==> src/rtl/vmem_pkg.sv <==
// rtl/vmem_pkg.sv - shared widths for the video-memory write buffer
package vmem_pkg;

    localparam int DATA_W  = 8;
    localparam int ADDR_W  = 16;
    localparam int VADDR_W = 12;
    localparam int DEPTH   = 8;
    localparam int ENTRY_W = VADDR_W + DATA_W;

    typedef struct packed {
        logic [VADDR_W-1:0] addr;
        logic [DATA_W-1:0]  data;
    } vmem_entry_t;

endpackage

==> src/rtl/sync_fifo.sv <==
// rtl/sync_fifo.sv - register-array FIFO; a push into a full FIFO is taken only alongside a pop
module sync_fifo #(
    parameter int WIDTH = 20,
    parameter int DEPTH = 8
) (
    input  logic                       clock,
    input  logic                       reset,
    input  logic                       push,
    input  logic [WIDTH-1:0]           push_data,
    input  logic                       pop,
    output logic [WIDTH-1:0]           pop_data,
    output logic                       pop_fire,
    output logic                       drop,
    output logic [$clog2(DEPTH):0]     level,
    output logic                       full
);

    localparam int PTR_W = $clog2(DEPTH);
    localparam int LVL_W = PTR_W + 1;

    logic [WIDTH-1:0] mem [DEPTH];
    logic [PTR_W-1:0] rd_ptr;
    logic [PTR_W-1:0] wr_ptr;
    logic             empty;
    logic             push_fire;

    // Pop is decided on the pre-edge level, so a push into an empty FIFO never bypasses.
    always_comb begin
        empty     = (level == '0);
        full      = (level == LVL_W'(DEPTH));
        pop_fire  = pop && !empty;
        push_fire = push && (!full || pop_fire);
        drop      = push && !push_fire;
        pop_data  = mem[rd_ptr];
    end

    always_ff @(posedge clock) begin
        if (push_fire) begin
            mem[wr_ptr] <= push_data;
        end
    end

    always_ff @(posedge clock) begin
        if (reset) begin
            rd_ptr <= '0;
            wr_ptr <= '0;
            level  <= '0;
        end else begin
            if (push_fire) begin
                wr_ptr <= wr_ptr + PTR_W'(1);
            end
            if (pop_fire) begin
                rd_ptr <= rd_ptr + PTR_W'(1);
            end
            case ({push_fire, pop_fire})
                2'b10:   level <= level + LVL_W'(1);
                2'b01:   level <= level - LVL_W'(1);
                default: level <= level;
            endcase
        end
    end

endmodule

==> src/rtl/vmem_write_buffer.sv <==
// rtl/vmem_write_buffer.sv - queues CPU video stores and drains them on scanner grants
module vmem_write_buffer
    import vmem_pkg::*;
#(
    parameter int DATA_W  = vmem_pkg::DATA_W,
    parameter int ADDR_W  = vmem_pkg::ADDR_W,
    parameter int VADDR_W = vmem_pkg::VADDR_W,
    parameter int DEPTH   = vmem_pkg::DEPTH
) (
    input  logic                   clock,
    input  logic                   reset,
    input  logic                   cpu_we,
    input  logic [ADDR_W-1:0]      cpu_addr,
    input  logic [DATA_W-1:0]      cpu_data,
    input  logic                   vram_grant,
    input  logic                   ovf_clr,
    output logic                   vram_we,
    output logic [VADDR_W-1:0]     vram_addr,
    output logic [DATA_W-1:0]      vram_data,
    output logic [$clog2(DEPTH):0] level,
    output logic                   full,
    output logic                   overflow
);

    localparam int E_W = VADDR_W + DATA_W;

    logic [E_W-1:0] push_entry;
    logic [E_W-1:0] head_entry;
    logic           pop_fire;
    logic           drop;
    logic           unused_addr_hi;

    // Only the VRAM-sized low address bits are meaningful downstream.
    assign push_entry     = {cpu_addr[VADDR_W-1:0], cpu_data};
    assign unused_addr_hi = ^cpu_addr[ADDR_W-1:VADDR_W];

    sync_fifo #(
        .WIDTH (E_W),
        .DEPTH (DEPTH)
    ) u_fifo (
        .clock     (clock),
        .reset     (reset),
        .push      (cpu_we),
        .push_data (push_entry),
        .pop       (vram_grant),
        .pop_data  (head_entry),
        .pop_fire  (pop_fire),
        .drop      (drop),
        .level     (level),
        .full      (full)
    );

    always_ff @(posedge clock) begin
        if (reset) begin
            vram_we   <= 1'b0;
            vram_addr <= '0;
            vram_data <= '0;
        end else if (pop_fire) begin
            vram_we   <= 1'b1;
            vram_addr <= head_entry[E_W-1:DATA_W];
            vram_data <= head_entry[DATA_W-1:0];
        end else begin
            vram_we   <= 1'b0;
        end
    end

    // A drop in the same cycle as a clear request keeps the flag set.
    always_ff @(posedge clock) begin
        if (reset) begin
            overflow <= 1'b0;
        end else if (drop) begin
            overflow <= 1'b1;
        end else if (ovf_clr) begin
            overflow <= 1'b0;
        end
    end

endmodule
==> config.mk <==
export PLATFORM = asap7
export DESIGN_NAME = vmem_write_buffer
export DESIGN_NICKNAME = d
export VERILOG_FILES = /design/src/rtl/vmem_pkg.sv /design/src/rtl/sync_fifo.sv /design/src/rtl/vmem_write_buffer.sv
export SDC_FILE = /design/constraint.sdc
export NUM_CORES = 1
export LEC_CHECK = 0
export BUFFER_PORTS_ARGS = -buffer_cell BUFx4_ASAP7_75t_R
export CAP_MARGIN = 40
export CORE_ASPECT_RATIO = 0.6
export CORE_MARGIN = 1.2
export CORE_UTILIZATION = 45
export CORNER = BC
export DETAILED_ROUTE_END_ITERATION = 16
export PLACE_DENSITY = 0.64
export SYNTH_ARGS = -nofsm -noshare
export SYNTH_HDL_FRONTEND = slang
export SYNTH_SLANG_ARGS = --single-unit
==> constraint.sdc <==
# times in ps, capacitances in fF
create_clock -name clock -period 250 [get_ports clock]
set_input_delay 25 -clock clock [delete_from_list [all_inputs] [get_ports clock]]
set_output_delay 25 -clock clock [all_outputs]
set_load 0.5 [all_outputs]
## Yosys cells after proc, flatten, opt, wreduce, memory -nomap -nowiden

Memories as Yosys holds them, arrays and structs flattened. A register that Yosys moved wholly into a read port is not among the register bits.
Index checks and enable logic that the tools add are counted.

| word-level totals | value |
|---|---|
| register bits after elaboration | 12 |
| memories | 1 |
| RAM bits | 160 |
| output and inout bits | 27 |
| word-level logic and storage cells | 29 |

| operators by class | value |
|---|---|
| muxes and demuxes | 6 |
| reductions and logical operators | 10 |
| equality and inequality tests | 3 |
| add/subtract/negate cells | 4 |

Memory list:

| memory | depth | bits a word | read ports | clocked after Yosys merged registers in | write ports | RTL line | source |
|---|---|---|---|---|---|---|---|
| u_fifo.mem | 8 | 20 | 1 | 1 | 1 | sync_fifo.sv:21 | `logic [WIDTH-1:0] mem [DEPTH];` |

Operator list:

| operator | number |
|---|---|
| case mux 4 bit (2 select lines) | 1 |
| adder 3 x 1 -> 3 bit, second input constant | 2 |
| 2-to-1 mux 1 bit | 5 |
| adder 4 x 1 -> 4 bit, second input constant | 1 |
| == test 4 bit, second input constant | 1 |
| logical NOT 4 bit | 1 |
| nonzero test 2 bit | 2 |
| subtractor 4 x 1 -> 4 bit, second input constant | 1 |
| logical AND 1 bit | 3 |
| logical NOT 1 bit | 3 |
| == test 2 x 1 -> 1 bit, second input constant | 1 |
| == test 2 bit, second input constant | 1 |
| logical OR 1 bit | 1 |

## Depth between registers and ports, before layout

Gate-level depths: netlist of the first run.

| depth | value |
|---|---|
| depth in word-level cells | 8 |
| mapped depth | 9 |
| depth with buffers taken out | 7 |

## Hierarchy

Synthesis of the first run repeated with hierarchy kept, for this count alone.

| second synthesis, totals | value |
|---|---|
| cells, all modules | 1025 |
| area total of the unflattened synthesis | 131.745 µm² |

By module, submodules not included:

| module | times used | sequential area each (µm²) | cells an instance | area an instance (µm²) |
|---|---|---|---|---|
| sync_fifo | 1 | 50.447 | 911 | 117.777 |
| vmem_write_buffer | 1 | 6.415 | 114 | 13.968 |

## Worst setup path after synthesis of the first run

Ideal clock, no wire load.

| timing | value |
|---|---|
| path kind | register -> register |
| start | register u_fifo.level[1] |
| end | register u_fifo.level[2] |
| required time | 242.4 ps |
| stages on the path, launching flop included | 9 |
| slack | 27.3 ps |
| period minus slack after synthesis | 222.7 ps |
| arrival | 215.2 ps |
| cells stage by stage | DFFHQNx1 -> NAND3x2 -> OA211x2 -> BUFx2 -> FAx1 -> INVx1 -> OR4x1 -> OA211x2 -> AO21x1 |

| on the way | value |
|---|---|
| longest elaborated chain between the ends | 7 |

RTL lines:

| what | RTL line | source |
|---|---|---|
| start: declaration | sync_fifo.sv:14 | `output logic [$clog2(DEPTH):0] level,` |
| start signal: assignment | sync_fifo.sv:56 | `2'b10: level <= level + LVL_W'(1);` |
| start signal: assignment | sync_fifo.sv:57 | `2'b01: level <= level - LVL_W'(1);` |
| start signal: assignment | sync_fifo.sv:58 | `default: level <= level;` |
| logical NOT 4 bit | sync_fifo.sv:29 | `empty = (level == '0);` |
| logical NOT 1 bit | sync_fifo.sv:31 | `pop_fire = pop && !empty;` |
| logical AND 1 bit | sync_fifo.sv:31 |  |
| logical OR 1 bit | sync_fifo.sv:32 | `push_fire = push && (!full \|\| pop_fire);` |
| logical AND 1 bit | sync_fifo.sv:32 |  |
| == test 2 x 1 -> 1 bit or == test 2 bit (tied branches) | sync_fifo.sv:55 | `case ({push_fire, pop_fire})` |
| case mux 4 bit (2 select lines) or nonzero test 2 bit (tied branches) | - |  |

Several ways; a longest one is shown, not always the timed one.
A chain may end at the register's enable or synchronous reset.

## Worst setup path in the final report of the first run

Same ends and word-level chain as after synthesis.

==> results.py, run 1 <==
metrics = {
    "status": {
        "outcome": "completed",
    },
    "logic_synthesis": {
        "synth_top_area_share": 0.426,
        "seq_area_frac_synth": 0.426,
        "syn_inst": 1080,
        "synth_seq_cells": 192,
        "yosysWarnings": 1,
        "netlist_top_cells_area": "DFFHQNx1, AND3x1, OA211x2, AO21x1, INVx1",
        "synth_flop_cell": "DFFHQNx1",
        "avgSynthCellArea_um2": 0.122,
        "synth_area_um2": 131,
        "synth_area_leader_cell": "DFFHQNx1",
        "ys_types": 31,
        "syn_nets": 1110,
        "async_flop_share": 0,
    },
    "sta": {
        "setup_viol_count_final": 0,
        "finalCritPeriodShare": 0.893,
        "worstMarginPinSlew_ps": 111,
        "finalHoldViolations": 0,
        "min_period_ps": 223,
        "worst_slack_ps": 26.7,
        "clock.fmax_mhz": 4480,
        "drv_slew": 0,
        "rsz0062_at_grt": "false",
        "whs_ps": 1.70,
        "fin_skew_ps": 7.12,
        "timing.setup.tns_ps": 0,
        "slew_headroom": 0.654,
    },
    "power_and_ir_drop": {
        "p_comb_frac": 0.306,
        "sw_frac_of_total": 0.289,
        "power_density_mw_per_mm2": 29300,
        "p_switching_mw": 1.23,
        "seqPwrFrac": 0.393,
        "leakage_nw": 97.4,
        "max-vdd-ir-drop_mv": 11.7,
        "power_mw": 4.26,
        "clock_power_share": 0.302,
        "p_int_mw": 3.03,
    },
    "die": {
        "die_y_um": 15.6,
        "coreArea_um2": 285,
        "die_w_um": 24.5,
        "start_util": 0.461,
        "pin_count": 56,
        "die_area_um2": 382,
        "rows": 48,
    },
    "clock_network": {
        "cts-root-buf": "BUFx8",
        "cts_setup_buffers": 0,
        "clock_sinks": 192,
        "cts_htree_levels": 4,
        "clkTransAtPathRegs_ps": 11,
        "numCtsBuffers": 17,
        "clk_latency_ps": 62,
        "cts_tree": "built",
        "cts.path.max_buffers": 2,
    },
    "route": {
        "first_iter_violations": 162,
        "drt-m2-wl_mm": 1.38,
        "first_pass_iters": 4,
        "via_count": 9506,
        "wl_m3_mm": 1.25,
        "dr_wl_m4_um": 312,
        "drc": 0,
        "totalWireLength_mm": 2.99,
        "ant_nets": 0,
        "viasPerCell": 7.67,
        "wl_per_cell_um": 2.41,
    },
    "critical_path": {
        "r2r_start": "u_fifo.level[1]$_SDFFE_PP0P_",
        "ff2ff_setup_slack_ps": 27,
        "critical_path.startpoint_type": "register",
        "timing.rr.end": "u_fifo.level[2]$_SDFFE_PP0P_",
        "cp_data_arrival_time_ps": 276,
        "cp-end-kind": "register",
        "critPathMaxFanout": 9,
        "path_class": "register to register",
        "reg2regPathDepth": 7,
        "worstPathRequired_ps": 303,
    },
    "job": {
        "cap_violations": 0,
    },
    "worst_hold_path": {
        "hold_end": "u_fifo.mem[0][4]$_DFFE_PP_",
        "hp-class": "input pin to register",
        "hold_depth": 3,
        "hold_start": "cpu_data[4]",
    },
    "place": {
        "place_congestion": 0.549,
        "pre_cts_slack_ps": 27.8,
        "dpl-instance-area_um2": 135,
        "dp_hpwl_mm": 1.89,
        "port_buffers": 51,
    },
    "grt": {
        "grt_start_max_net_pins": 51,
        "grt_usage": 0.0951,
        "overflow": 0,
        "grt_pass1_vias": 8054,
        "grt_pass1_wl_mm": 4.49,
    },
    "cells_and_area": {
        "regArea_um2": 56.0,
        "n_antenna_cell": 0,
        "multi_input_area_um2": 59.9,
        "area_delta_synth_final_pct": 10.8,
        "final_nets": 1162,
        "drive_gt1_frac": 0.278,
        "nFillCells": 1469,
        "final_area_um2": 145,
    },
}
how the worst max path moves through the flow:
stage               slack, ps  depth (start not counted)                    startpoint                            to
CTS                        29                          7  u_fifo.level[1]$_SDFFE_PP0P_  u_fifo.level[2]$_SDFFE_PP0P_
finish                     27                          7  u_fifo.level[1]$_SDFFE_PP0P_  u_fifo.level[2]$_SDFFE_PP0P_
detailed placement         28                          7  u_fifo.level[1]$_SDFFE_PP0P_  u_fifo.level[2]$_SDFFE_PP0P_
global placement           30                          7  u_fifo.level[1]$_SDFFE_PP0P_  u_fifo.level[2]$_SDFFE_PP0P_
floorplan                  27                          8  u_fifo.level[1]$_SDFFE_PP0P_  u_fifo.level[2]$_SDFFE_PP0P_
global route               20                          7  u_fifo.level[1]$_SDFFE_PP0P_  u_fifo.level[2]$_SDFFE_PP0P_
registers in the layout (all words and copies together), names as in the netlist:
signal and cells:
u_fifo.wr_ptr 3, u_fifo.mem 160, vram_addr 12, vram_we 1, vram_data 8, u_fifo.level 4, u_fifo.rd_ptr 3, overflow 1
routing by layer:
layer  global-route usage  share of wire  vias to the layer above
M2                  0.260           0.46                     5190
M3                  0.159           0.42                      549
M5                 0.0181          0.017                        0
M6                      0              0                        0
M7                      0              0                        -
M4                 0.0320           0.10                       65
M1                      -              -                     3702
worst max-delay path, stage by stage (launching register included):
cell	delay, ps
DFFHQNx1	52
NAND3x2	22
OA211x2	35
FAx1	18
INVx1	13
OR4x1	32
OA211x2	28
AO21x1	16
placed cells by master, fill, tap and decap left out, types with 25 or more instances in the layout:
cell type and n:
BUFx4 51, DFFHQNx1 191, AND3x1 148, INVx1 176, AO21x2 60, AO21x1 104, OA211x2 84, OR3x1 42
NAND2x1 85, NOR2x1 47, BUFx2 40, BUFx3 25
per-stage QoR:
step                      instances  utilization
after global routing           1240        0.511
after detailed placement       1173        0.476
after floorplan                1080            -
final                          1240        0.511
after CTS                      1240        0.511
after global placement         1173        0.476
area by class of cell:
| cell class | count | area share |
|---|---|---|
| tap | 96 | 0.0192 |
| timing repair buffer | 123 | 0.0799 |
| inverter | 176 | 0.0529 |
| multi-input combinational | 622 | 0.412 |
| clock inverter | 1 | 0.000501 |
| sequential | 192 | 0.385 |
| clock buffer | 30 | 0.0503 |
cells in the mapped netlist (2+ instances only):
library cell,n
AO32x1,20
OA211x2,84
NOR2x1,47
AND3x1,148
AND4x1,2
NAND2x2,4
AOI21x1,2
AO21x2,60
AND2x2,4
BUFx3,16
DFFHQNx1,192
OR4x1,3
OAI21x1,2
BUFx2,63
OR3x1,42
INVx1,176
NAND2x1,85
OA31x2,3
OA21x2,3
BUFx6f,10
AO21x1,104
power groups by stage:
stage / clock network (mW) / registers, mW / logic (mW)
floorplan: 0 / 1.68 / 1.10
global placement: 0 / 1.71 / 1.28
detailed placement: 0 / 1.71 / 1.28
CTS: 1.29 / 1.67 / 1.30
global route: 1.33 / 1.68 / 1.36
finish: 1.28 / 1.67 / 1.30
logic make-up after synthesis:
family,after synthesis,synth area share
AOI/OAI and AO/OA,280,0.222
xor gates and xnor gates,2,0.00244
buffers and inverters,266,0.117
adders and majority gates,1,0.00155
DFF,192,0.426
and+or+nand+nor,339,0.230
repair_timing:
action | 4_1_cts | 5_1_grt
setup endpoints to repair | 0 | 0
hold endpoints to repair | 156 | 0
hold buffers | 36 | 0
resized for setup | 0 | 0
No activity file was read; power rests on OpenSTA's default activity.
==> run 2, diff against run 1 <==
==> constraint.sdc (replaced) <==
# times in ps, capacitances in fF
create_clock -name clock -period 250 [get_ports clock]
set_input_delay 12.5 -clock clock [delete_from_list [all_inputs] [get_ports clock]]
set_output_delay 12.5 -clock clock [all_outputs]
set_load 0.5 [all_outputs]
==> results.py, run 2 (synthesis gave the netlist of run 1 again) <==
metrics = {
    "route": {
        "first_pass_iters": 4,
        "first_iter_violations": 208,
        "ant_nets": 0,
        "totalWireLength_mm": 3.00,
        "viasPerCell": 7.73,
        "drc": 0,
        "via_count": 9707,
        "wl_per_cell_um": 2.39,
    },
    "cells_and_area": {
        "layout_common_cells": "DFFHQNx1, INVx1, AND3x1, AO21x1, NAND2x1",
        "multi_input_area_um2": 59.9,
        "regArea_um2": 56.0,
        "top_register": "u_fifo.mem",
        "final_cells": 1256,
        "final_common_cell": "DFFHQNx1",
        "final_nets": 1177,
        "top_regs": "u_fifo.mem: 160 flops, vram_addr: 12 flops, vram_data: 8 flops",
        "drive_gt1_frac": 0.288,
        "n_antenna_cell": 0,
        "area_delta_synth_final_pct": 12.0,
        "largest_register_ffs": 160,
        "nFillCells": 1552,
    },
    "critical_path": {
        "cp-end-kind": "register",
        "cpMaxStageDelayCell": "DFFHQNx1",
        "worstPathRequired_ps": 303,
        "crit_family": "compound AO/OA/AOI/OAI gates",
        "critical_path.startpoint_type": "register",
        "path_buf_inv": 1,
        "cp_data_arrival_time_ps": 279,
        "critPathMaxFanout": 21,
        "ff2ff_setup_slack_ps": 24,
        "slowest_delay_ps": 51,
        "critical_path.cell_chain": "NAND3x2 > OA31x2 > BUFx3 > NAND2x2 > AO21x2",
        "reg2regPathDepth": 5,
        "r2r_start": "u_fifo.level[1]$_SDFFE_PP0P_",
        "timing.rr.end": "u_fifo.mem[7][18]$_DFFE_PP_",
        "path_class": "register to register",
    },
    "grt": {
        "grt_pass1_wl_mm": 4.59,
        "grt_pass1_vias": 8363,
        "overflow": 0,
        "grt_usage": 0.0964,
        "grt_start_max_net_pins": 67,
    },
    "worst_hold_path": {
        "hold_depth": 4,
        "hp-class": "input pin to register",
        "hold_start": "cpu_data[2]",
        "hold_end": "u_fifo.mem[0][2]$_DFFE_PP_",
    },
    "sta": {
        "setup_viol_count_final": 0,
        "worstMarginPinSlew_ps": 130,
        "min_period_ps": 226,
        "fin_skew_ps": 7.04,
        "drv_slew": 0,
        "rsz0062_at_grt": "false",
        "slew_headroom": 0.594,
        "finalHoldViolations": 0,
        "timing.setup.tns_ps": 0,
        "clock.fmax_mhz": 4420,
        "finalCritPeriodShare": 0.905,
    },
    "job": {
        "cap_violations": 0,
    },
    "place": {
        "port_buffers": 51,
        "place_congestion": 0.548,
        "dp_hpwl_mm": 1.85,
        "dp_cells": 1172,
    },
    "clock_network": {
        "cts.path.max_buffers": 2,
        "numCtsBuffers": 17,
        "clkTransAtPathRegs_ps": 11,
        "post_cts_resized": 0,
        "cts_htree_levels": 4,
        "clock_sinks": 192,
        "clk_latency_ps": 60,
        "cts-root-buf": "BUFx8",
        "cts_tree": "built",
    },
    "power_and_ir_drop": {
        "leakage_nw": 98.7,
        "max-vdd-ir-drop_mv": 16.9,
        "power_density_mw_per_mm2": 29600,
    },
    "die": {
        "die_w_um": 24.5,
        "die_y_um": 15.6,
        "rows": 48,
        "start_util": 0.461,
        "coreArea_um2": 285,
        "pin_count": 56,
        "die_area_um2": 382,
    },
    "status": {
        "outcome": "completed",
    },
}
## run 2: cell types whose count changed in the layout (fill, tap and decap cells not counted)
| cell | previous run | this run |
|---|---|---|
| BUFx12 | 3 | 4 |
| BUFx2 | 40 | 54 |
| BUFx24 | 1 | 2 |
| BUFx3 | 25 | 24 |
| BUFx4f | 5 | 3 |
| INVx3 | 1 | 3 |
| INVx5 | 0 | 1 |
## run 2: cell type report
cell class,instances,area share
tap,96,0.0190
clock buffer,28,0.0517
inverter,176,0.0523
timing repair buffer,138,0.0863
sequential,192,0.381
clock inverter,4,0.00218
multi-input combinational,622,0.408
## run 2: worst min-delay path, stage by stage
cell and delay [ps]:
BUFx2 10, BUFx4 17, BUFx2 18, AO21x1 17
## run 2: timing repair
action | 4_1_cts | 5_1_grt
hold buffers | 52 | 0
hold endpoints to repair | 183 | 0
setup buffers | 0 | 0
## run 2: routing by layer
metal | routed length [um] | track usage
M7 | 0 | 0
M6 | 0 | 0
M5 | 58 | 0.0191
M4 | 258 | 0.0249
M3 | 1250 | 0.161
M2 | 1430 | 0.269
## run 2: how the worst max path moves through the flow
stage                                   endpoint  cells after the start  slack [ps]                    startpoint
finish               u_fifo.mem[7][18]$_DFFE_PP_                      5          24  u_fifo.level[1]$_SDFFE_PP0P_
floorplan           u_fifo.level[2]$_SDFFE_PP0P_                      8          27  u_fifo.level[1]$_SDFFE_PP0P_
detailed placement  u_fifo.level[2]$_SDFFE_PP0P_                      7          27  u_fifo.level[1]$_SDFFE_PP0P_
global route         u_fifo.mem[7][17]$_DFFE_PP_                      5          18  u_fifo.level[1]$_SDFFE_PP0P_
global placement    u_fifo.level[2]$_SDFFE_PP0P_                      7          29  u_fifo.level[1]$_SDFFE_PP0P_
CTS                  u_fifo.mem[7][17]$_DFFE_PP_                      5          26  u_fifo.level[1]$_SDFFE_PP0P_
## run 2: metrics by stage
stage	setup slack [ps]	power (mW)	util	hold WS [ps]	cell area [um^2]
final	23.7	4.35	0.516	0.551	147
after global routing	18.3	4.47	0.516	0.611	147
after CTS	26.3	4.35	0.516	0.0967	147
after detailed placement	27.1	2.99	0.475	39.0	135
after global placement	29.2	2.99	0.475	38.9	135
after floorplan	27.3	2.78	-	16.1	131
## run 2: where the power goes
group,internal [mW],switching [mW]
combinational,0.695,0.630
clock,0.873,0.492
sequential,1.53,0.131
==> run 3, diff against run 2 <==
Settings changed: SYNTH_HIERARCHICAL set to 1, SYNTH_MINIMUM_KEEP_SIZE set to 0.
==> results.py, run 3 <==
metrics = {
    "cells_and_area": {
        "final_nets": 1137,
        "top_regs": "u_fifo/mem: 160 flops, vram_addr: 12 flops, vram_data: 8 flops",
        "nFillCells": 1494,
        "area_delta_synth_final_pct": 13.2,
        "top_register": "u_fifo/mem",
        "layout_common_cells": "DFFHQNx1, NOR2x1, AO21x2, INVx1, NAND2x1",
        "regArea_um2": 56.9,
        "largest_register_ffs": 160,
        "n_antenna_cell": 0,
        "final_common_cell": "DFFHQNx1",
        "drive_gt1_frac": 0.423,
        "multi_input_area_um2": 63.6,
    },
    "sta": {
        "slew_headroom": 0.611,
        "timing.setup.tns_ps": 0,
        "fin_skew_ps": 6.06,
        "min_period_ps": 226,
        "whs_ps": 2.15,
        "drv_slew": 0,
        "finalCritPeriodShare": 0.905,
        "rsz0062_at_grt": "false",
        "worstMarginPinSlew_ps": 124,
        "clock.fmax_mhz": 4420,
        "setup_viol_count_final": 0,
        "finalHoldViolations": 0,
    },
    "place": {
        "port_buffers": 51,
        "place_congestion": 0.528,
        "dp_hpwl_mm": 1.66,
    },
    "route": {
        "viasPerCell": 7.04,
        "totalWireLength_mm": 2.60,
        "first_pass_iters": 4,
        "drc": 0,
        "first_iter_violations": 201,
        "ant_nets": 0,
        "wl_per_cell_um": 2.14,
        "via_count": 8553,
    },
    "die": {
        "pin_count": 56,
        "die_area_um2": 383,
        "coreArea_um2": 286,
        "die_w_um": 24.5,
        "rows": 48,
        "die_y_um": 15.7,
        "start_util": 0.461,
    },
    "clock_network": {
        "cts_tree": "built",
        "cts-root-buf": "BUFx8",
        "numCtsBuffers": 17,
        "clkTransAtPathRegs_ps": 11,
        "clock_sinks": 195,
        "clk_latency_ps": 62,
        "post_cts_resized": 0,
        "cts_htree_levels": 4,
        "cts.path.max_buffers": 2,
    },
    "logic_synthesis": {
        "ys_types": 26,
        "netlist_top_cells_area": "DFFHQNx1, NOR2x1, AO21x2, NAND2x1, OA211x2",
        "synth_top_area_share": 0.432,
        "avgSynthCellArea_um2": 0.129,
        "synth_seq_cells": 195,
        "synth_flop_cell": "DFFHQNx1",
        "synth_area_leader_cell": "DFFHQNx1",
        "syn_inst": 1025,
        "yosysWarnings": 33,
        "yosys.cell_count.top_type": "DFFHQNx1",
        "async_flop_share": 0,
        "syn_nets": 1055,
        "seq_area_frac_synth": 0.432,
        "netlist_top_cells_count": "DFFHQNx1, NOR2x1, AO21x2",
        "synth_area_um2": 132,
    },
    "grt": {
        "grt_pass1_wl_mm": 4.00,
        "overflow": 0,
        "grt_start_max_net_pins": 33,
        "grt_pass1_vias": 7376,
        "grt_usage": 0.0837,
    },
    "critical_path": {
        "path_class": "register to register",
        "critical_path.startpoint_type": "register",
        "worstPathRequired_ps": 303,
        "cp_data_arrival_time_ps": 280,
        "ff2ff_setup_slack_ps": 24,
        "cp-end-kind": "register",
        "critPathMaxFanout": 4,
    },
    "status": {
        "outcome": "completed",
    },
    "power_and_ir_drop": {
        "leakage_nw": 100,
        "power_mw": 4.65,
        "power_density_mw_per_mm2": 31200,
        "max-vdd-ir-drop_mv": 13.7,
    },
    "worst_hold_path": {
        "hp-class": "input pin to register",
    },
    "job": {
        "cap_violations": 0,
    },
}
run 3: cell count changes in the layout (fill, tap and decap cells not counted), moves of 60 or more:
cell / previous run / this run
AO21x1: 104 / 43
AND3x1: 148 / 9
NOR2x1: 47 / 163
AO21x2: 60 / 120
INVx1: 176 / 100
OA21x2: 3 / 63
run 3: metrics by stage:
| stage | instance area [um^2] | setup slack [ps] | utilization | cells |
|---|---|---|---|---|
| 3_3_place_gp | 137 | 21.8 | 0.479 | 1135 |
| 3_5_place_dp | 137 | 21.4 | 0.479 | 1135 |
| 6_report | 149 | 23.8 | 0.522 | 1215 |
| 4_1_cts | 149 | 25.9 | 0.522 | 1215 |
| 5_1_grt | 149 | 19.8 | 0.522 | 1215 |
| 2_1_floorplan | 132 | 6.44 | - | 1025 |
run 3: cells by family after synthesis:
logic type	Yosys count	synth area share
flops	195	0.432
fa+ha+maj	1	0.00155
simple gates	343	0.232
compound gates	310	0.246
xor+xnor	3	0.00365
buf+inv	173	0.0857
run 3: report_power, final:
| group | internal [mW] | switching [mW] | leakage (nW) |
|---|---|---|---|
| Combinational | 0.830 | 0.550 | 63.2 |
| Sequential | 1.63 | 0.215 | 28.6 |
| Clock | 0.931 | 0.500 | 8.38 |
run 3: path summary, 6_finish.rpt:
| path | from | endpoint | cells after the start |
|---|---|---|---|
| setup / recovery | u_fifo/level[3]$_SDFFE_PP0P_ | u_fifo/level[2]$_SDFFE_PP0P_ | 9 |
| setup reg to reg | u_fifo/level[3]$_SDFFE_PP0P_ | u_fifo/level[2]$_SDFFE_PP0P_ | 9 |
| hold / removal | reset | u_fifo/rd_ptr[0]$_SDFFE_PP0P_ | 4 |
| hold reg to reg | u_fifo/mem[7][16]$_DFFE_PP_ | u_fifo/mem[7][16]$_DFFE_PP_ | 2 |
run 3: area by class of cell:
class / instances / share of cell area
Inverter: 100 / 0.0293
Sequential cell: 195 / 0.382
Timing Repair Buffer: 136 / 0.0859
Multi-Input combinational cell: 657 / 0.427
Clock inverter: 6 / 0.00479
Clock buffer: 25 / 0.0531
Tap cell: 96 / 0.0188
run 3: timing repair:
item	4_1_cts	5_1_grt
endpoints found under the hold margin	173	0
hold buffers	49	0
setup buffers	0	0
run 3: per-layer routing:
| layer | global-route usage | wire length [um] | vias up |
|---|---|---|---|
| M4 | 0.0265 | 221 | 47 |
| M7 | 0 | 0 | - |
| M6 | 0 | 0 | 0 |
| M5 | 0.0201 | 51 | 0 |
| M3 | 0.132 | 999 | 360 |
| M2 | 0.235 | 1320 | 4641 |
| M1 | - | - | 3505 |
run 3: worst max-delay path: stages, from the launching register on:
cell	delay [ps]
DFFHQNx1	44
AND4x1	27
OR3x1	18
INVx1	10
FAx1	23
INVx1	9
OR4x1	26
OA211x2	26
XNOR2x2	20
AND2x2	14
